==> src/rtl/axi4lite_slice_pkg.sv <==
// Shared types and payload-width helpers for the AXI4-Lite register slice.
package axi4lite_slice_pkg;

  typedef enum logic [1:0] {
    SLICE_BYPASS = 2'd0,
    SLICE_FWD    = 2'd1,
    SLICE_FULL   = 2'd2
  } slice_mode_e;

  typedef enum logic [1:0] {
    ST_EMPTY = 2'd0,
    ST_ONE   = 2'd1,
    ST_TWO   = 2'd2
  } skid_state_e;

  function automatic int ax_payload_width(input int addr_width);
    return addr_width + 32'd3;
  endfunction

  function automatic int w_payload_width(input int data_width);
    return data_width + data_width / 32'd8;
  endfunction

  function automatic int b_payload_width();
    return 32'd2;
  endfunction

  function automatic int r_payload_width(input int data_width);
    return data_width + 32'd2;
  endfunction

endpackage

==> src/rtl/axi4lite_intf.sv <==
// AXI4-Lite bundle with master/slave views.
interface axi4lite_intf #(
  parameter int ADDR_WIDTH = 32,
  parameter int DATA_WIDTH = 32
) ();
  logic                      ACLK;
  logic                      ARESETn;
  logic [ADDR_WIDTH-1:0]     AWADDR;
  logic [2:0]                AWPROT;
  logic                      AWVALID;
  logic                      AWREADY;
  logic [DATA_WIDTH-1:0]     WDATA;
  logic [DATA_WIDTH/8-1:0]   WSTRB;
  logic                      WVALID;
  logic                      WREADY;
  logic [1:0]                BRESP;
  logic                      BVALID;
  logic                      BREADY;
  logic [ADDR_WIDTH-1:0]     ARADDR;
  logic [2:0]                ARPROT;
  logic                      ARVALID;
  logic                      ARREADY;
  logic [DATA_WIDTH-1:0]     RDATA;
  logic [1:0]                RRESP;
  logic                      RVALID;
  logic                      RREADY;

  modport master (
    input  ACLK, ARESETn,
    output AWADDR, AWPROT, AWVALID, input AWREADY,
    output WDATA, WSTRB, WVALID, input WREADY,
    input  BRESP, BVALID, output BREADY,
    output ARADDR, ARPROT, ARVALID, input ARREADY,
    input  RDATA, RRESP, RVALID, output RREADY
  );

  modport slave (
    input  ACLK, ARESETn,
    input  AWADDR, AWPROT, AWVALID, output AWREADY,
    input  WDATA, WSTRB, WVALID, output WREADY,
    output BRESP, BVALID, input BREADY,
    input  ARADDR, ARPROT, ARVALID, output ARREADY,
    output RDATA, RRESP, RVALID, input RREADY
  );
endinterface

==> src/rtl/axi4lite_slice_chan.sv <==
// One valid/ready channel stage: bypass, forward-registered, or two-entry skid buffer.
module axi4lite_slice_chan
  import axi4lite_slice_pkg::*;
#(
  parameter int          WIDTH = 32,
  parameter slice_mode_e MODE  = SLICE_FULL
) (
  input  logic             clk,
  input  logic             rst_n,
  input  logic             in_valid,
  output logic             in_ready,
  input  logic [WIDTH-1:0] in_data,
  output logic             out_valid,
  input  logic             out_ready,
  output logic [WIDTH-1:0] out_data
);

  if (MODE == SLICE_BYPASS) begin : g_bypass
    logic unused_clk_s;
    assign unused_clk_s = clk ^ rst_n;
    assign out_valid    = in_valid;
    assign out_data     = in_data;
    assign in_ready     = out_ready;
  end else if (MODE == SLICE_FWD) begin : g_fwd
    logic             valid_r;
    logic [WIDTH-1:0] data_r;

    assign in_ready  = !valid_r || out_ready;
    assign out_valid = valid_r;
    assign out_data  = data_r;

    // Output register: refill on accept, drain when downstream takes the beat.
    always_ff @(posedge clk or negedge rst_n) begin
      if (!rst_n) begin
        valid_r <= 1'b0;
        data_r  <= {WIDTH{1'b0}};
      end else if (in_valid && in_ready) begin
        valid_r <= 1'b1;
        data_r  <= in_data;
      end else if (out_ready) begin
        valid_r <= 1'b0;
      end
    end
  end else begin : g_full
    skid_state_e      state_r, state_s;
    logic             ready_r;
    logic [WIDTH-1:0] main_r, skid_r;
    logic             in_acc_s, load_main_s, load_skid_s, skid_to_main_s;

    assign in_ready  = ready_r;
    assign out_valid = (state_r != ST_EMPTY);
    assign out_data  = main_r;

    // Occupancy transitions and which payload register loads this cycle.
    always_comb begin
      state_s        = state_r;
      load_main_s    = 1'b0;
      load_skid_s    = 1'b0;
      skid_to_main_s = 1'b0;
      in_acc_s       = in_valid && ready_r;
      case (state_r)
        ST_EMPTY: begin
          if (in_acc_s) begin
            state_s     = ST_ONE;
            load_main_s = 1'b1;
          end else begin
            state_s = ST_EMPTY;
          end
        end
        ST_ONE: begin
          if (in_acc_s && out_ready) begin
            load_main_s = 1'b1;
          end else if (in_acc_s) begin
            state_s     = ST_TWO;
            load_skid_s = 1'b1;
          end else if (out_ready) begin
            state_s = ST_EMPTY;
          end else begin
            state_s = ST_ONE;
          end
        end
        ST_TWO: begin
          if (out_ready) begin
            state_s        = ST_ONE;
            skid_to_main_s = 1'b1;
          end else begin
            state_s = ST_TWO;
          end
        end
        default: state_s = ST_EMPTY;
      endcase
    end

    // State, registered ready (no path from out_ready) and payload registers.
    always_ff @(posedge clk or negedge rst_n) begin
      if (!rst_n) begin
        state_r <= ST_EMPTY;
        ready_r <= 1'b0;
        main_r  <= {WIDTH{1'b0}};
        skid_r  <= {WIDTH{1'b0}};
      end else begin
        state_r <= state_s;
        ready_r <= (state_s != ST_TWO);
        if (load_main_s) begin
          main_r <= in_data;
        end else if (skid_to_main_s) begin
          main_r <= skid_r;
        end
        if (load_skid_s) begin
          skid_r <= in_data;
        end
      end
    end
  end

endmodule

==> src/rtl/axi4lite_reg_slice.sv <==
// AXI4-Lite register slice: one independently configured stage per channel.
module axi4lite_reg_slice
  import axi4lite_slice_pkg::*;
#(
  parameter int          DATA_WIDTH = 32,
  parameter int          ADDR_WIDTH = 32,
  parameter slice_mode_e AW_MODE    = SLICE_FULL,
  parameter slice_mode_e W_MODE     = SLICE_FULL,
  parameter slice_mode_e B_MODE     = SLICE_FWD,
  parameter slice_mode_e AR_MODE    = SLICE_FULL,
  parameter slice_mode_e R_MODE     = SLICE_FULL
) (
  input  logic         ACLK,
  input  logic         ARESETn,
  axi4lite_intf.slave  s_axil,
  axi4lite_intf.master m_axil
);

  localparam int AX_W = ax_payload_width(ADDR_WIDTH);
  localparam int W_W  = w_payload_width(DATA_WIDTH);
  localparam int B_W  = b_payload_width();
  localparam int R_W  = r_payload_width(DATA_WIDTH);

  if (DATA_WIDTH != 32 && DATA_WIDTH != 64) begin : g_bad_data_width
    $error("axi4lite_reg_slice: DATA_WIDTH must be 32 or 64");
  end

  logic [AX_W-1:0] aw_in_s, aw_out_s, ar_in_s, ar_out_s;
  logic [W_W-1:0]  w_in_s, w_out_s;
  logic [B_W-1:0]  b_in_s, b_out_s;
  logic [R_W-1:0]  r_in_s, r_out_s;

  assign aw_in_s = {s_axil.AWADDR, s_axil.AWPROT};
  assign {m_axil.AWADDR, m_axil.AWPROT} = aw_out_s;
  assign w_in_s  = {s_axil.WDATA, s_axil.WSTRB};
  assign {m_axil.WDATA, m_axil.WSTRB} = w_out_s;
  assign ar_in_s = {s_axil.ARADDR, s_axil.ARPROT};
  assign {m_axil.ARADDR, m_axil.ARPROT} = ar_out_s;
  // Response channels run against the request direction: m side feeds s side.
  assign b_in_s  = m_axil.BRESP;
  assign s_axil.BRESP = b_out_s;
  assign r_in_s  = {m_axil.RDATA, m_axil.RRESP};
  assign {s_axil.RDATA, s_axil.RRESP} = r_out_s;

  axi4lite_slice_chan #(.WIDTH(AX_W), .MODE(AW_MODE)) u_aw (
    .clk(ACLK), .rst_n(ARESETn),
    .in_valid(s_axil.AWVALID), .in_ready(s_axil.AWREADY), .in_data(aw_in_s),
    .out_valid(m_axil.AWVALID), .out_ready(m_axil.AWREADY), .out_data(aw_out_s)
  );

  axi4lite_slice_chan #(.WIDTH(W_W), .MODE(W_MODE)) u_w (
    .clk(ACLK), .rst_n(ARESETn),
    .in_valid(s_axil.WVALID), .in_ready(s_axil.WREADY), .in_data(w_in_s),
    .out_valid(m_axil.WVALID), .out_ready(m_axil.WREADY), .out_data(w_out_s)
  );

  axi4lite_slice_chan #(.WIDTH(B_W), .MODE(B_MODE)) u_b (
    .clk(ACLK), .rst_n(ARESETn),
    .in_valid(m_axil.BVALID), .in_ready(m_axil.BREADY), .in_data(b_in_s),
    .out_valid(s_axil.BVALID), .out_ready(s_axil.BREADY), .out_data(b_out_s)
  );

  axi4lite_slice_chan #(.WIDTH(AX_W), .MODE(AR_MODE)) u_ar (
    .clk(ACLK), .rst_n(ARESETn),
    .in_valid(s_axil.ARVALID), .in_ready(s_axil.ARREADY), .in_data(ar_in_s),
    .out_valid(m_axil.ARVALID), .out_ready(m_axil.ARREADY), .out_data(ar_out_s)
  );

  axi4lite_slice_chan #(.WIDTH(R_W), .MODE(R_MODE)) u_r (
    .clk(ACLK), .rst_n(ARESETn),
    .in_valid(m_axil.RVALID), .in_ready(m_axil.RREADY), .in_data(r_in_s),
    .out_valid(s_axil.RVALID), .out_ready(s_axil.RREADY), .out_data(r_out_s)
  );

endmodule

==> src/flat_wrapper.sv <==
// flat-port wrapper written by rule: the top's interface ports become plain ports
module axi4lite_reg_slice_flat import axi4lite_slice_pkg::*;
#(
  parameter int          DATA_WIDTH = 32,
  parameter int          ADDR_WIDTH = 32,
  parameter slice_mode_e AW_MODE    = SLICE_FULL,
  parameter slice_mode_e W_MODE     = SLICE_FULL,
  parameter slice_mode_e B_MODE     = SLICE_FWD,
  parameter slice_mode_e AR_MODE    = SLICE_FULL,
  parameter slice_mode_e R_MODE     = SLICE_FULL
)
  (ACLK, ARESETn, s_axil_ACLK, s_axil_ARESETn, s_axil_AWADDR, s_axil_AWPROT, s_axil_AWVALID, s_axil_AWREADY, s_axil_WDATA, s_axil_WSTRB, s_axil_WVALID, s_axil_WREADY, s_axil_BRESP, s_axil_BVALID, s_axil_BREADY, s_axil_ARADDR, s_axil_ARPROT, s_axil_ARVALID, s_axil_ARREADY, s_axil_RDATA, s_axil_RRESP, s_axil_RVALID, s_axil_RREADY, m_axil_ACLK, m_axil_ARESETn, m_axil_AWADDR, m_axil_AWPROT, m_axil_AWVALID, m_axil_AWREADY, m_axil_WDATA, m_axil_WSTRB, m_axil_WVALID, m_axil_WREADY, m_axil_BRESP, m_axil_BVALID, m_axil_BREADY, m_axil_ARADDR, m_axil_ARPROT, m_axil_ARVALID, m_axil_ARREADY, m_axil_RDATA, m_axil_RRESP, m_axil_RVALID, m_axil_RREADY);
  axi4lite_intf #(.ADDR_WIDTH(ADDR_WIDTH), .DATA_WIDTH(DATA_WIDTH)) s_axil_i ();
  axi4lite_intf #(.ADDR_WIDTH(ADDR_WIDTH), .DATA_WIDTH(DATA_WIDTH)) m_axil_i ();
  input  logic ACLK;
  input  logic ARESETn;
  input wire logic [$bits(s_axil_i.ACLK)-1:0] s_axil_ACLK;
  input wire logic [$bits(s_axil_i.ARESETn)-1:0] s_axil_ARESETn;
  input wire logic [$bits(s_axil_i.AWADDR)-1:0] s_axil_AWADDR;
  input wire logic [$bits(s_axil_i.AWPROT)-1:0] s_axil_AWPROT;
  input wire logic [$bits(s_axil_i.AWVALID)-1:0] s_axil_AWVALID;
  output wire logic [$bits(s_axil_i.AWREADY)-1:0] s_axil_AWREADY;
  input wire logic [$bits(s_axil_i.WDATA)-1:0] s_axil_WDATA;
  input wire logic [$bits(s_axil_i.WSTRB)-1:0] s_axil_WSTRB;
  input wire logic [$bits(s_axil_i.WVALID)-1:0] s_axil_WVALID;
  output wire logic [$bits(s_axil_i.WREADY)-1:0] s_axil_WREADY;
  output wire logic [$bits(s_axil_i.BRESP)-1:0] s_axil_BRESP;
  output wire logic [$bits(s_axil_i.BVALID)-1:0] s_axil_BVALID;
  input wire logic [$bits(s_axil_i.BREADY)-1:0] s_axil_BREADY;
  input wire logic [$bits(s_axil_i.ARADDR)-1:0] s_axil_ARADDR;
  input wire logic [$bits(s_axil_i.ARPROT)-1:0] s_axil_ARPROT;
  input wire logic [$bits(s_axil_i.ARVALID)-1:0] s_axil_ARVALID;
  output wire logic [$bits(s_axil_i.ARREADY)-1:0] s_axil_ARREADY;
  output wire logic [$bits(s_axil_i.RDATA)-1:0] s_axil_RDATA;
  output wire logic [$bits(s_axil_i.RRESP)-1:0] s_axil_RRESP;
  output wire logic [$bits(s_axil_i.RVALID)-1:0] s_axil_RVALID;
  input wire logic [$bits(s_axil_i.RREADY)-1:0] s_axil_RREADY;
  input wire logic [$bits(m_axil_i.ACLK)-1:0] m_axil_ACLK;
  input wire logic [$bits(m_axil_i.ARESETn)-1:0] m_axil_ARESETn;
  output wire logic [$bits(m_axil_i.AWADDR)-1:0] m_axil_AWADDR;
  output wire logic [$bits(m_axil_i.AWPROT)-1:0] m_axil_AWPROT;
  output wire logic [$bits(m_axil_i.AWVALID)-1:0] m_axil_AWVALID;
  input wire logic [$bits(m_axil_i.AWREADY)-1:0] m_axil_AWREADY;
  output wire logic [$bits(m_axil_i.WDATA)-1:0] m_axil_WDATA;
  output wire logic [$bits(m_axil_i.WSTRB)-1:0] m_axil_WSTRB;
  output wire logic [$bits(m_axil_i.WVALID)-1:0] m_axil_WVALID;
  input wire logic [$bits(m_axil_i.WREADY)-1:0] m_axil_WREADY;
  input wire logic [$bits(m_axil_i.BRESP)-1:0] m_axil_BRESP;
  input wire logic [$bits(m_axil_i.BVALID)-1:0] m_axil_BVALID;
  output wire logic [$bits(m_axil_i.BREADY)-1:0] m_axil_BREADY;
  output wire logic [$bits(m_axil_i.ARADDR)-1:0] m_axil_ARADDR;
  output wire logic [$bits(m_axil_i.ARPROT)-1:0] m_axil_ARPROT;
  output wire logic [$bits(m_axil_i.ARVALID)-1:0] m_axil_ARVALID;
  input wire logic [$bits(m_axil_i.ARREADY)-1:0] m_axil_ARREADY;
  input wire logic [$bits(m_axil_i.RDATA)-1:0] m_axil_RDATA;
  input wire logic [$bits(m_axil_i.RRESP)-1:0] m_axil_RRESP;
  input wire logic [$bits(m_axil_i.RVALID)-1:0] m_axil_RVALID;
  output wire logic [$bits(m_axil_i.RREADY)-1:0] m_axil_RREADY;
  assign s_axil_i.ACLK = s_axil_ACLK;
  assign s_axil_i.ARESETn = s_axil_ARESETn;
  assign s_axil_i.AWADDR = s_axil_AWADDR;
  assign s_axil_i.AWPROT = s_axil_AWPROT;
  assign s_axil_i.AWVALID = s_axil_AWVALID;
  assign s_axil_AWREADY = s_axil_i.AWREADY;
  assign s_axil_i.WDATA = s_axil_WDATA;
  assign s_axil_i.WSTRB = s_axil_WSTRB;
  assign s_axil_i.WVALID = s_axil_WVALID;
  assign s_axil_WREADY = s_axil_i.WREADY;
  assign s_axil_BRESP = s_axil_i.BRESP;
  assign s_axil_BVALID = s_axil_i.BVALID;
  assign s_axil_i.BREADY = s_axil_BREADY;
  assign s_axil_i.ARADDR = s_axil_ARADDR;
  assign s_axil_i.ARPROT = s_axil_ARPROT;
  assign s_axil_i.ARVALID = s_axil_ARVALID;
  assign s_axil_ARREADY = s_axil_i.ARREADY;
  assign s_axil_RDATA = s_axil_i.RDATA;
  assign s_axil_RRESP = s_axil_i.RRESP;
  assign s_axil_RVALID = s_axil_i.RVALID;
  assign s_axil_i.RREADY = s_axil_RREADY;
  assign m_axil_i.ACLK = m_axil_ACLK;
  assign m_axil_i.ARESETn = m_axil_ARESETn;
  assign m_axil_AWADDR = m_axil_i.AWADDR;
  assign m_axil_AWPROT = m_axil_i.AWPROT;
  assign m_axil_AWVALID = m_axil_i.AWVALID;
  assign m_axil_i.AWREADY = m_axil_AWREADY;
  assign m_axil_WDATA = m_axil_i.WDATA;
  assign m_axil_WSTRB = m_axil_i.WSTRB;
  assign m_axil_WVALID = m_axil_i.WVALID;
  assign m_axil_i.WREADY = m_axil_WREADY;
  assign m_axil_i.BRESP = m_axil_BRESP;
  assign m_axil_i.BVALID = m_axil_BVALID;
  assign m_axil_BREADY = m_axil_i.BREADY;
  assign m_axil_ARADDR = m_axil_i.ARADDR;
  assign m_axil_ARPROT = m_axil_i.ARPROT;
  assign m_axil_ARVALID = m_axil_i.ARVALID;
  assign m_axil_i.ARREADY = m_axil_ARREADY;
  assign m_axil_i.RDATA = m_axil_RDATA;
  assign m_axil_i.RRESP = m_axil_RRESP;
  assign m_axil_i.RVALID = m_axil_RVALID;
  assign m_axil_RREADY = m_axil_i.RREADY;
  axi4lite_reg_slice #(.DATA_WIDTH(DATA_WIDTH), .ADDR_WIDTH(ADDR_WIDTH), .AW_MODE(AW_MODE), .W_MODE(W_MODE), .B_MODE(B_MODE), .AR_MODE(AR_MODE), .R_MODE(R_MODE)) u_core (.ACLK(ACLK), .ARESETn(ARESETn), .s_axil(s_axil_i), .m_axil(m_axil_i));
endmodule
==> config.mk <==
export PLATFORM = asap7
export DESIGN_NAME = axi4lite_reg_slice_flat
export DESIGN_NICKNAME = d
export VERILOG_FILES = /design/src/rtl/axi4lite_slice_pkg.sv /design/src/rtl/axi4lite_intf.sv /design/src/rtl/axi4lite_slice_chan.sv /design/src/rtl/axi4lite_reg_slice.sv /design/src/flat_wrapper.sv
export SDC_FILE = /design/constraint.sdc
export NUM_CORES = 1
export LEC_CHECK = 0
export ABC_CLOCK_PERIOD_IN_PS = 150
export BUFFER_PORTS_ARGS = -buffer_cell BUFx2_ASAP7_75t_R
export CAP_MARGIN = 20
export CORE_MARGIN = 1.2
export CORE_UTILIZATION = 51
export CORNER = BC
export CTS_BUF_LIST = BUFx4_ASAP7_75t_R BUFx8_ASAP7_75t_R BUFx16f_ASAP7_75t_R
export DETAILED_ROUTE_END_ITERATION = 10
export PLACE_DENSITY = 0.78
export SYNTH_ARGS = -nofsm -noshare
export SYNTH_HDL_FRONTEND = slang
export SYNTH_HIERARCHICAL = 1
export SYNTH_MINIMUM_KEEP_SIZE = 0
export SYNTH_SLANG_ARGS = --single-unit
==> constraint.sdc <==
# times in ps, capacitances in fF
create_clock -name ACLK -period 150 [get_ports ACLK]
set_input_delay 7.5 -clock ACLK [delete_from_list [all_inputs] [get_ports ACLK]]
set_output_delay 7.5 -clock ACLK [all_outputs]
set_load 0.5 [all_outputs]
# After elaboration in Yosys (flattened, before gate mapping)
# Index checks and enable logic that the tools add are counted.
# totals
regBits	295
inputBits	158
out_inout_bits	152
word_cells	116
# op_classes
n_eq_ne	12
muxes	62
n_reduce_logical	24
# op_table
op	count
two-way mux 35 bit	4
two-way mux 36 bit	2
two-way mux 34 bit	2
two-way mux 1 bit	34
two-way mux 2 bit	12
one-hot mux 2 bit (3 select lines)	4
nonzero test 2 bit	9
logical AND 1 bit	9
equality test 2 x 1 -> 1 bit, second input constant	4
equality test 2 bit, second input constant	4
zero test 2 bit	4
inequality test 2 bit, second input constant	4
one-hot mux 1 bit (2 select lines)	4
zero test 1 bit	1
logical OR 1 bit	1

# Logic depth before layout (Yosys ltp)
# Gate-level depths: netlist of the first run.
# depth
ltp_word	5
depth_mapped	7
mapped_depth_nobuf	4

# Hierarchy
# The synthesis of the first run kept the hierarchy.
# by_module_without_submodules
mod	instances	cells_per_inst	area_each_um2	seq_area_each_um2
axi4lite_slice_chan at u_core.u_ar ...	2	332	53.348	27.673
axi4lite_slice_chan at u_core.u_w	1	341	54.631	28.431
axi4lite_slice_chan at u_core.u_r	1	323	52.196	26.915
axi4lite_slice_chan at u_core.u_b	1	15	2.085	1.137

# Worst setup path before layout of the first run
# OpenSTA, ideal clock, no wires.
# synth_timing
path_type	reg-to-reg
from	register u_core.u_r.g_full.state_r[0]
to	register u_core.u_r.g_full.skid_r[14]
setup_time_ps	14.7
t_arrival_ps	156.4
required_ps	135.3
path_slack_ps	-21.1
stages_incl_launch_ff	7
n_path_buf	3
period_less_slack_ps	171.1
cell_sequence	DFFASRHQNx1 BUFx4f INVx2 AND5x2 BUFx6f BUFx4f AO21x1
# synth_via
elab_chain_len	2
# synth_lines
item	line	source
start, declared	axi4lite_slice_chan.sv:45	skid_state_e state_r, state_s;
start signal, assigned	axi4lite_slice_chan.sv:102	state_r <= state_s;
equality test 2 x 1 -> 1 bit	axi4lite_slice_chan.sv:61	case (state_r)
two-way mux 1 bit	axi4lite_slice_chan.sv:61	
end signal, assigned	axi4lite_slice_chan.sv:100	skid_r <= {WIDTH{1'b0}};
end signal, assigned	axi4lite_slice_chan.sv:110	skid_r <= in_data;
end, declared	axi4lite_slice_chan.sv:47	logic [WIDTH-1:0] main_r, skid_r;
# Every way passes these cells.
# A chain may end at the register's enable or synchronous reset.

# Worst setup path in the final report of the first run
# layout_timing
from	register u_core.u_ar.g_full.state_r[0]
to	register u_core.u_ar.g_full.main_r[2] (netlist: u_core/u_ar/out_data[2])
# layout_via
elab_chain_len	3
word_cells_on_any_way	7
classes_between	eq/ne: 2; mux: 3; reduce/logical: 2
# layout_lines
item	line	source
start, declared	axi4lite_slice_chan.sv:45	
start signal, assigned	axi4lite_slice_chan.sv:102	
equality test 2 x 1 -> 1 bit, or another cell as far along	axi4lite_slice_chan.sv:61	
one-hot mux 1 bit (2 select lines) or two-way mux 1 bit (tied branches)	axi4lite_slice_chan.sv:61	
two-way mux 35 bit or nonzero test 2 bit (tied branches)	-	
end signal, assigned	axi4lite_slice_chan.sv:99	main_r <= {WIDTH{1'b0}};
end signal, assigned	axi4lite_slice_chan.sv:105	main_r <= in_data;
end signal, assigned	axi4lite_slice_chan.sv:107	main_r <= skid_r;
end, declared	axi4lite_slice_chan.sv:47	
# Several ways; a longest one is shown, not always the timed one.

==> impl.org, run 1 <==
** Outcome
- Run status :: finished with violations
- Violations in the final reports :: negative setup slack

** Floorplanning
- In this run the standard cell core region covers 414 µm².
- Boundary Pins :: 310
- The floorplan step defined a die boundary enclosing 527 µm².
- Die boundary height :: roughly 23 µm
- For this configuration, the core starts out at a cell density of 0.520.
- Die span in x :: 23.0 µm
- The initialized floorplan defines 75 standard-cell rows.

** Drt
- Vias per cell :: ~7.6
- DR pass1 iterations :: 5
- The count of nets left with antenna violations once routing finished came out at 0.
- Routed wire length :: about 9000 µm
- Number of vias in the routed layout :: approximately 24000
- WL per Instance :: 2.93 µm
- DRC violation count after routing :: 0
- The detailed router finished its first iteration with roughly 630 violations.

** Timing
- Across all setup checks in the final design, the least slack found is -45.1 ps.
- The final count of pins violating max slew was 0.
- Clock skew on the completed layout was measured at 4.82 ps.
- Headroom to the max-slew limit came out at 0.380.
- Setup violations remaining at the end of the flow were counted as 379.
- RSZ-0062 raised after global routing :: yes
- Hold Vio Cnt, Final :: 0
- For the pin with the worst max-slew slack, the measured transition is just under 200 ps.
- Tcrit/Tclk final :: 1.30
- Achievable clock frequency :: ~5100 MHz
- Minimum clock period :: 195 ps
- Final hold slack :: 5.69 ps

** Power
- Dividing total power by cell area gives a power density of between 50000 and 60000 mW/mm².
- The design draws between 15 and 20 mW.
- Worst vdd ir :: ~23 mV
- Summed over all cells, the static leakage comes to approximately 180 nW.

** Clock network
- Number of buffers inserted during clock tree synthesis :: 36
- Clock net sink count :: ~300
- Counting along the longest clock path gives a buffer depth of 3.
- Clock tree from TritonCTS :: done
- Clock-pin slew was measured on the worst setup and hold paths at 13 ps.
- Source-to-sink clock delay at the later pin of the worst-skew pair :: between 70 and 80 ps
- The tree is rooted in a BUFx4_ASAP7_75t_R.
- H-Tree Level Count :: 2

** Worst setup path
- STA classifies the critical path endpoint as a flip-flop.
- Slack of the worst reg-to-reg path :: -45 ps
- In this run the critical register-to-register path is captured at u_core/u_ar/out_data[2].
- For this run, the slowest stage of the critical path takes 46 ps.
- CP Data Arrival Time :: 256 ps
- For this design, the slowest cell found on the critical path is DFFASRHQNx1_ASAP7_75t_R.
- The cell that appears most often on the critical path is BUFx6f_ASAP7_75t_R.
- Kind of critical path :: reg -> reg
- Measured in cells, the most critical reg-to-reg path has a length of 7.
- Type of origin of the critical path :: flip-flop
- Along the worst path, the maximum fanout reaches 7.
- R2r startpoint :: u_core/u_ar/g_full.state_r[0]
- STA puts the critical path data required time at roughly 210 ps.
- Critical Path, Cell by Cell :: BUFx3 > BUFx6f > INVx4 > OR3x2 > BUFx6f > AOI211x1 > AO21x1

** Placement
- Summed over all nets, the half-perimeter wirelength after detailed placement is approximately 3400 µm.
- Area after detailed placement :: 255 µm²
- GP Congestion :: 0.559
- Counting tap cells, the placed design contains a total of around 2100 instances.
- Number of input and output port buffers inserted :: approximately 310

** Synth
- Summed over all instances, the cell type with the most area after synthesis is DFFASRHQNx1_ASAP7_75t_R.
- Main synth FF type :: DFFASRHQNx1_ASAP7_75t_R
- By area the synthesized netlist is led by DFFASRHQNx1_ASAP7_75t_R 52%, AOI211x1_ASAP7_75t_R 11%, AND4x1_ASAP7_75t_R 6.8%.
- The synthesized netlist contains 25 unique library cells.
- Count leader, synth :: DFFASRHQNx1_ASAP7_75t_R
- Of the synthesized area, sequential elements account for 0.519.
- Post-synthesis instance area :: 216 µm²
- Async set or reset register ratio after synthesis :: 1.00
- Number of standard cells after synthesis :: between 1000 and 1500
- The share of synthesized area in the top cell type comes to 0.519.
- Mean area per synthesized cell :: 0.161 µm²
- For this run, the number of Yosys warnings is 38.
- Commonest cells in the synthesized netlist :: 295 x DFFASRHQNx1_ASAP7_75t_R, 163 x AO21x1_ASAP7_75t_R, 161 x INVx1_ASAP7_75t_R, 143 x AND4x1_ASAP7_75t_R
- Register bit count reported by yosys :: around 300

** Hold path
- Start point of the worst min-delay path :: s_axil_BREADY
- For hold timing, the worst endpoint is u_core/u_b/out_data[0].
- Counting instances, the worst hold path has a depth of 7.
- Class of the most critical hold timing path :: in -> reg

** Cells and area
- For this run, the post-layout net count is 3101.
- Post-route standard cell area excluding fillers :: 354 µm²
- The repair_antennas step left the layout with diodes totalling 0.
- Compared with the post-synthesis result, the final layout area differs by 64.3%.
- Counting the fill cells in the layout gives just under 1000.
- After the flow finishes, the layout carries non-filler instances totaling roughly 3100.
- For this run, the share of the core covered by cells in the final layout is 0.855.
- Fraction of final layout cells with drive strength greater than 1 :: 0.573

** Run
- Max capacitance violation total :: 0

** Global routing
- The first global-routing pass estimated about 10000 µm of wire.
- For this run, the total global-route usage over all layers was measured as 0.144.
- Summed over all layers, the global routing overflow is 0.
- Maximum number of pins on one net before global-route repair :: 45
- Via count of the first global-routing pass :: 18260
per-layer routing:
layer,global-route usage,wire length [µm]
M2,0.308,2230
M6,0,1
M7,0,3
M4,0.0434,1520
M5,0.0450,611
M3,0.306,4770
cell families after synthesis:
logic type | Yosys count | share of synthesized area
other | 5 | 0.00101
DFF | 295 | 0.519
and+or+nand+nor | 310 | 0.140
AOI/OAI and AO/OA | 433 | 0.242
buffers and inverters | 296 | 0.0958
xor gates and xnor gates | 4 | 0.00298
sequential cells by signal, indices dropped and copies added (netlist names), 2 cells and up:
signal,cells
u_core/u_ar/g_full.skid_r,35
u_core/u_w/out_data,36
u_core/u_aw/out_data,35
u_core/u_r/out_data,34
u_core/u_b/out_data,2
u_core/u_r/g_full.state_r,2
u_core/u_w/g_full.state_r,2
u_core/u_aw/g_full.skid_r,35
u_core/u_aw/g_full.state_r,2
u_core/u_ar/g_full.state_r,2
u_core/u_r/g_full.skid_r,34
u_core/u_ar/out_data,35
u_core/u_w/g_full.skid_r,36
critical path: cells and delay by family (launching register included):
family	cells	cell delay, ps
flops	1	46
compound gates	2	30
simple gates	1	39
buf+inv	4	59
per-stage QoR:
step,setup TNS [ps],setup WS [ps]
floorplan,-900,-12.8
global placement,-2613,-15.1
detailed placement,-3093,-16.5
CTS,-6730,-29.3
global route,-10746,-44.4
finish,-9708,-45.1
how the worst max path moves through the flow:
| stage | end | start | depth (start not counted) | slack (ps) |
|---|---|---|---|---|
| final | u_core/u_ar/out_data[2] | u_core/u_ar/g_full.state_r[0] | 7 | -45 |
| after floorplan | u_core/u_r/g_full.skid_r[14] | u_core/u_r/g_full.state_r[0] | 6 | -13 |
| after global placement | u_core/u_w/in_ready | u_core/u_w/g_full.state_r[1] | 4 | -15 |
| after CTS | s_axil_RVALID | u_core/u_r/g_full.state_r[0] | 4 | -29 |
| after detailed placement | u_core/u_w/in_ready | u_core/u_w/g_full.state_r[1] | 4 | -17 |
| after global routing | u_core/u_aw/out_data[31] | u_core/u_aw/g_full.state_r[0] | 6 | -44 |
power by group:
group / internal, mW / total [mW] / switching (mW) / leakage (nW)
registers: 5.07 / 6.43 / 1.36 / 34.1
clock network: 1.46 / 2.63 / 1.17 / 7.52
logic: 5.53 / 9.58 / 4.05 / 143
what timing repair did:
action | 4_1_cts | 5_1_grt
endpoints found under the setup margin | 412 | 443
pin swaps | 39 | 52
gates cloned | 45 | 13
hold buffers | 446 | 292
setup buffers | 44 | 156
resized for setup | 192 | 232
endpoints found under the hold margin | 590 | 221
final cells by class:
type	instances	area [µm²]	area share
timing repair buffer	1393	120	0.338
sequential	295	112	0.316
multi-input combinational	750	88.5	0.250
tie	295	12.9	0.0364
clock buffer	55	8.60	0.0243
inverter	172	7.81	0.0221
tap	150	4.37	0.0123
clock inverter	6	0.365	0.00103
layout by cell type (no fill, tap or decap), types with 17 or more instances in the layout:
cell type	netlist	routed
AOI211x1_ASAP7_75t_R	140	140
BUFx2_ASAP7_75t_R	56	894
TIEHIx1_ASAP7_75t_R	5	295
BUFx6f_ASAP7_75t_R	33	84
AND4x1_ASAP7_75t_R	143	140
AO21x1_ASAP7_75t_R	163	163
DFFASRHQNx1_ASAP7_75t_R	295	295
AO21x2_ASAP7_75t_R	119	119
INVx1_ASAP7_75t_R	161	157
NOR2x1_ASAP7_75t_R	140	62
BUFx8_ASAP7_75t_R	0	41
NOR2x2_ASAP7_75t_R	0	78
BUFx4_ASAP7_75t_R	0	17
BUFx12f_ASAP7_75t_R	3	34
BUFx3_ASAP7_75t_R	16	374
No activity file was read; power rests on OpenSTA's default activity.
==> inputs of run 2 (changes only) <==
--- a/config.mk
+++ b/config.mk
@@ -13,6 +13,7 @@
 export CORNER = BC
 export CTS_BUF_LIST = BUFx4_ASAP7_75t_R BUFx8_ASAP7_75t_R BUFx16f_ASAP7_75t_R
 export DETAILED_ROUTE_END_ITERATION = 10
+export GPL_TIMING_DRIVEN = 0
 export PLACE_DENSITY = 0.78
 export SYNTH_ARGS = -nofsm -noshare
 export SYNTH_HDL_FRONTEND = slang
==> run 2 against run 1 <==
The flow still finishes with violations (negative setup slack). Maximum frequency up 0.51%. Register-to-register slack about the same. Sequential cell count unchanged. Global-route usage down 0.26 points. Clock skew up 1.1 ps. Total power down 1.4%. Hold slack about the same. Clock-buffer cell count down 3. Sequential power down 2%. Utilization up 0.30 points. First-iteration DRC count down 2.9%. Critical endpoint is now u_core/u_aw/g_full.skid_r[28]. Largest cell class unchanged. Largest power group unchanged.
==> impl.org, run 2 (same netlist as run 1, synthesis figures left out) <==
** Outcome
- The flow ran to the end, but the final reports show violations.
- The final reports fail on negative setup slack.

** Drt
- After detailed routing, the average wire length per cell comes to 2.77 µm.
- Dividing the detail-routed via count by the number of cells gives 7.40.
- Remaining number of nets flagged by the antenna check after routing :: 0
- The routed layout has about 23000 vias.
- In this run, the number of DRC markers left after iteration 0 of detailed routing was just over 600.
- Routed wire length :: ~8600 µm
- Before antenna repair, the detailed router went through 5 iterations.
- DRC violation count after routing :: 0

** Floorplanning
- Row generation in the floorplan step produced 75 rows.
- The die covers 527 µm².
- For this design the top-level I/O count stands at 310.
- The die is around 23 µm tall.
- Initial standard-cell utilization of the core :: 0.520
- Die span in x :: approximately 23 µm
- The region available for standard cell placement spans between 400 and 500 µm².

** Power
- Worst vdd ir :: 23.7 mV
- In this run the static leakage power is approximately 190 nW.
- Power spread over the standard cell area amounts to about 52000 mW/mm².
- Total power :: about 18 mW

** Timing
- In the post-route analysis, the smallest setup slack over all paths is -44.1 ps.
- RSZ-0062 raised after global routing :: yes
- Transition time at the pin with the least slew margin :: 279 ps
- Minimum clock period :: 194 ps
- Final Skew :: 5.92 ps
- The worst pin sits at a relative slew slack of 0.127.
- Hold Vio Cnt, Final :: 0
- Based on the critical path, the design can be clocked at up to 5150 MHz.
- In the finished design, the share of the clock period the worst path needs comes to 1.29.
- Final hold slack :: between 5 and 6 ps
- Max Transition Viols Final :: 0
- Setup violations remaining at the end of the flow were counted as about 450.

** Hold path
- The startpoint identified for the worst hold timing path is m_axil_ARREADY.
- Cell count of the worst hold path :: 6
- The tightest min-delay check is of the in -> reg type.
- For hold timing, the worst endpoint is u_core/u_ar/out_data[19].

** Placement
- Summed over all nets, the half-perimeter wirelength after detailed placement is approximately 3700 µm.
- Area after detailed placement :: approximately 260 µm²
- Buffers placed on the I/O ports in this run total about 300.
- GP Congestion :: 0.567

** Worst setup path
- The slowest stage of the critical path belongs to the cell DFFASRHQNx1_ASAP7_75t_R.
- Worst R2R End :: u_core/u_aw/g_full.skid_r[28]
- Critical Path, Cell by Cell :: BUFx3 > BUFx6f > INVx4 > BUFx3 > AND5x2 > BUFx6f > NOR2x1 > AO21x2
- STA classifies the critical path startpoint as a flip-flop.
- Setup slack on the worst reg-to-reg path comes out at -44 ps.
- In this run the worst path has a maximum fanout of 10.
- STA puts the critical path data required time at 220 ps.
- The worst register-to-register path begins at u_core/u_aw/g_full.state_r[0].
- At the worst endpoint, the arrival time is between 200 and 300 ps.
- The number of cells on the worst reg-to-reg path is 8.
- The critical path is of the reg -> reg type.
- Type of destination of the critical path :: flip-flop
- On the worst path, the slowest cell contributes a delay of slightly below 50 ps.

** Clock network
- Clock-pin slew on the worst setup and hold paths :: approximately 12 ps
- Number of buffers inserted during clock tree synthesis :: 35
- Clock net sink count :: between 200 and 300
- Buffer type at the clock tree root :: BUFx4_ASAP7_75t_R
- The clock reaches the later pin of the worst-skew pair after ~75 ps.
- H-Tree Level Count :: 2
- Clock tree from TritonCTS :: done
- Max Buffers Root-to-Sink :: 3

** Run
- Max capacitance violation total :: 0

** Cells and area
- Highest-count cells in the layout ignoring fill and taps :: 923 x BUFx2_ASAP7_75t_R, 325 x BUFx3_ASAP7_75t_R, 295 x DFFASRHQNx1_ASAP7_75t_R, 295 x TIEHIx1_ASAP7_75t_R, 163 x AO21x1_ASAP7_75t_R
- Fraction of final layout cells with drive strength greater than 1 :: 0.560
- The layout has 1042 filler cells.
- After the last flow step, the layout net total stands at between 3000 and 4000.
- Commonest non-fill, non-tap cell in the layout :: BUFx2_ASAP7_75t_R
- Synthesis-to-finish area growth :: 64.9%
- 0 antenna diodes ended up in the layout.
- After routing the design area is ~360 µm².

** Global routing
- Total grt overflow :: 0
- Across every metal layer, demand over resource in global routing totals 0.141.
- First-pass GRT wire length :: roughly 9800 µm
- Entering global routing, the biggest net connects 98 pins.
- The number of global-route vias before repair was between 15000 and 20000.
## run 2: cell types whose count changed in the layout (fill, tap and decap cells not counted), moves of 10 or more
cell	previous run	this run
BUFx3_ASAP7_75t_R	374	325
BUFx2_ASAP7_75t_R	894	923
NOR2x1_ASAP7_75t_R	62	91
NOR2x2_ASAP7_75t_R	78	49
BUFx12f_ASAP7_75t_R	34	58
BUFx6f_ASAP7_75t_R	84	73
BUFx4f_ASAP7_75t_R	3	13
## run 2: worst max path at each step
stage	startpoint	endpoint	slack [ps]	cells after the start
floorplan	u_core/u_r/g_full.state_r[0]	u_core/u_r/g_full.skid_r[14]	-13	6
global placement	ARESETn	u_core/u_aw/out_data[19]	-263	1
detailed placement	u_core/u_r/g_full.state_r[0]	u_core/u_r/g_full.skid_r[16]	-26	6
CTS	u_core/u_r/g_full.state_r[0]	u_core/u_r/g_full.skid_r[0]	-31	8
global route	u_core/u_aw/g_full.state_r[0]	u_core/u_aw/g_full.skid_r[28]	-45	8
finish	u_core/u_aw/g_full.state_r[0]	u_core/u_aw/g_full.skid_r[28]	-44	8
## run 2: cell type report
type / count / area [µm²] / share of cell area
Inverter: 172 / 7.79 / 0.0219
Sequential cell: 295 / 112 / 0.315
Timing Repair Buffer: 1278 / 105 / 0.295
Buffer: 118 / 19.2 / 0.0541
Clock buffer: 52 / 7.79 / 0.0219
Clock inverter: 1 / 0.0583 / 0.000164
Multi-Input combinational cell: 749 / 86.7 / 0.244
Tap cell: 150 / 4.37 / 0.0123
Tie cell: 295 / 12.9 / 0.0363
## run 2: power by group
group	internal, mW	switching [mW]	total [mW]
logic	5.65	4.02	9.67
clock network	1.30	1.09	2.40
registers	5.07	1.24	6.31
total	12.0	6.35	18.4
## run 2: critical path: cells and delay by family, from the launching register on
kind	cells	cell delay, ps
DFF	1	49
and+or+nand+nor	2	43
AOI/OAI and AO/OA	1	20
buffers and inverters	5	72
## run 2: repair_timing
item,CTS,global route
resized for setup,192,209
endpoints found under the hold margin,505,247
setup buffers,42,142
endpoints found under the setup margin,401,522
gates cloned,40,5
pin swaps,102,43
hold buffers,445,302
## run 2: per-layer routing
layer  routed length, µm  GRT usage
M7                     6          0
M6                     4    0.00128
M5                   461     0.0372
M4                  1340     0.0423
M3                  4610      0.306
M2                  2190      0.301
## run 2: stage by stage
| step | instances | setup TNS [ps] | util | setup slack [ps] |
|---|---|---|---|---|
| global placement | 2087 | -68650 | 0.624 | -263 |
| detailed placement | 2090 | -3245 | 0.626 | -25.9 |
| finish | 3110 | -11060 | 0.858 | -44.1 |
| global route | 3110 | -11229 | 0.858 | -44.9 |
| CTS | 2666 | -6516 | 0.762 | -30.6 |
| floorplan | 1633 | -900 | - | -12.8 |
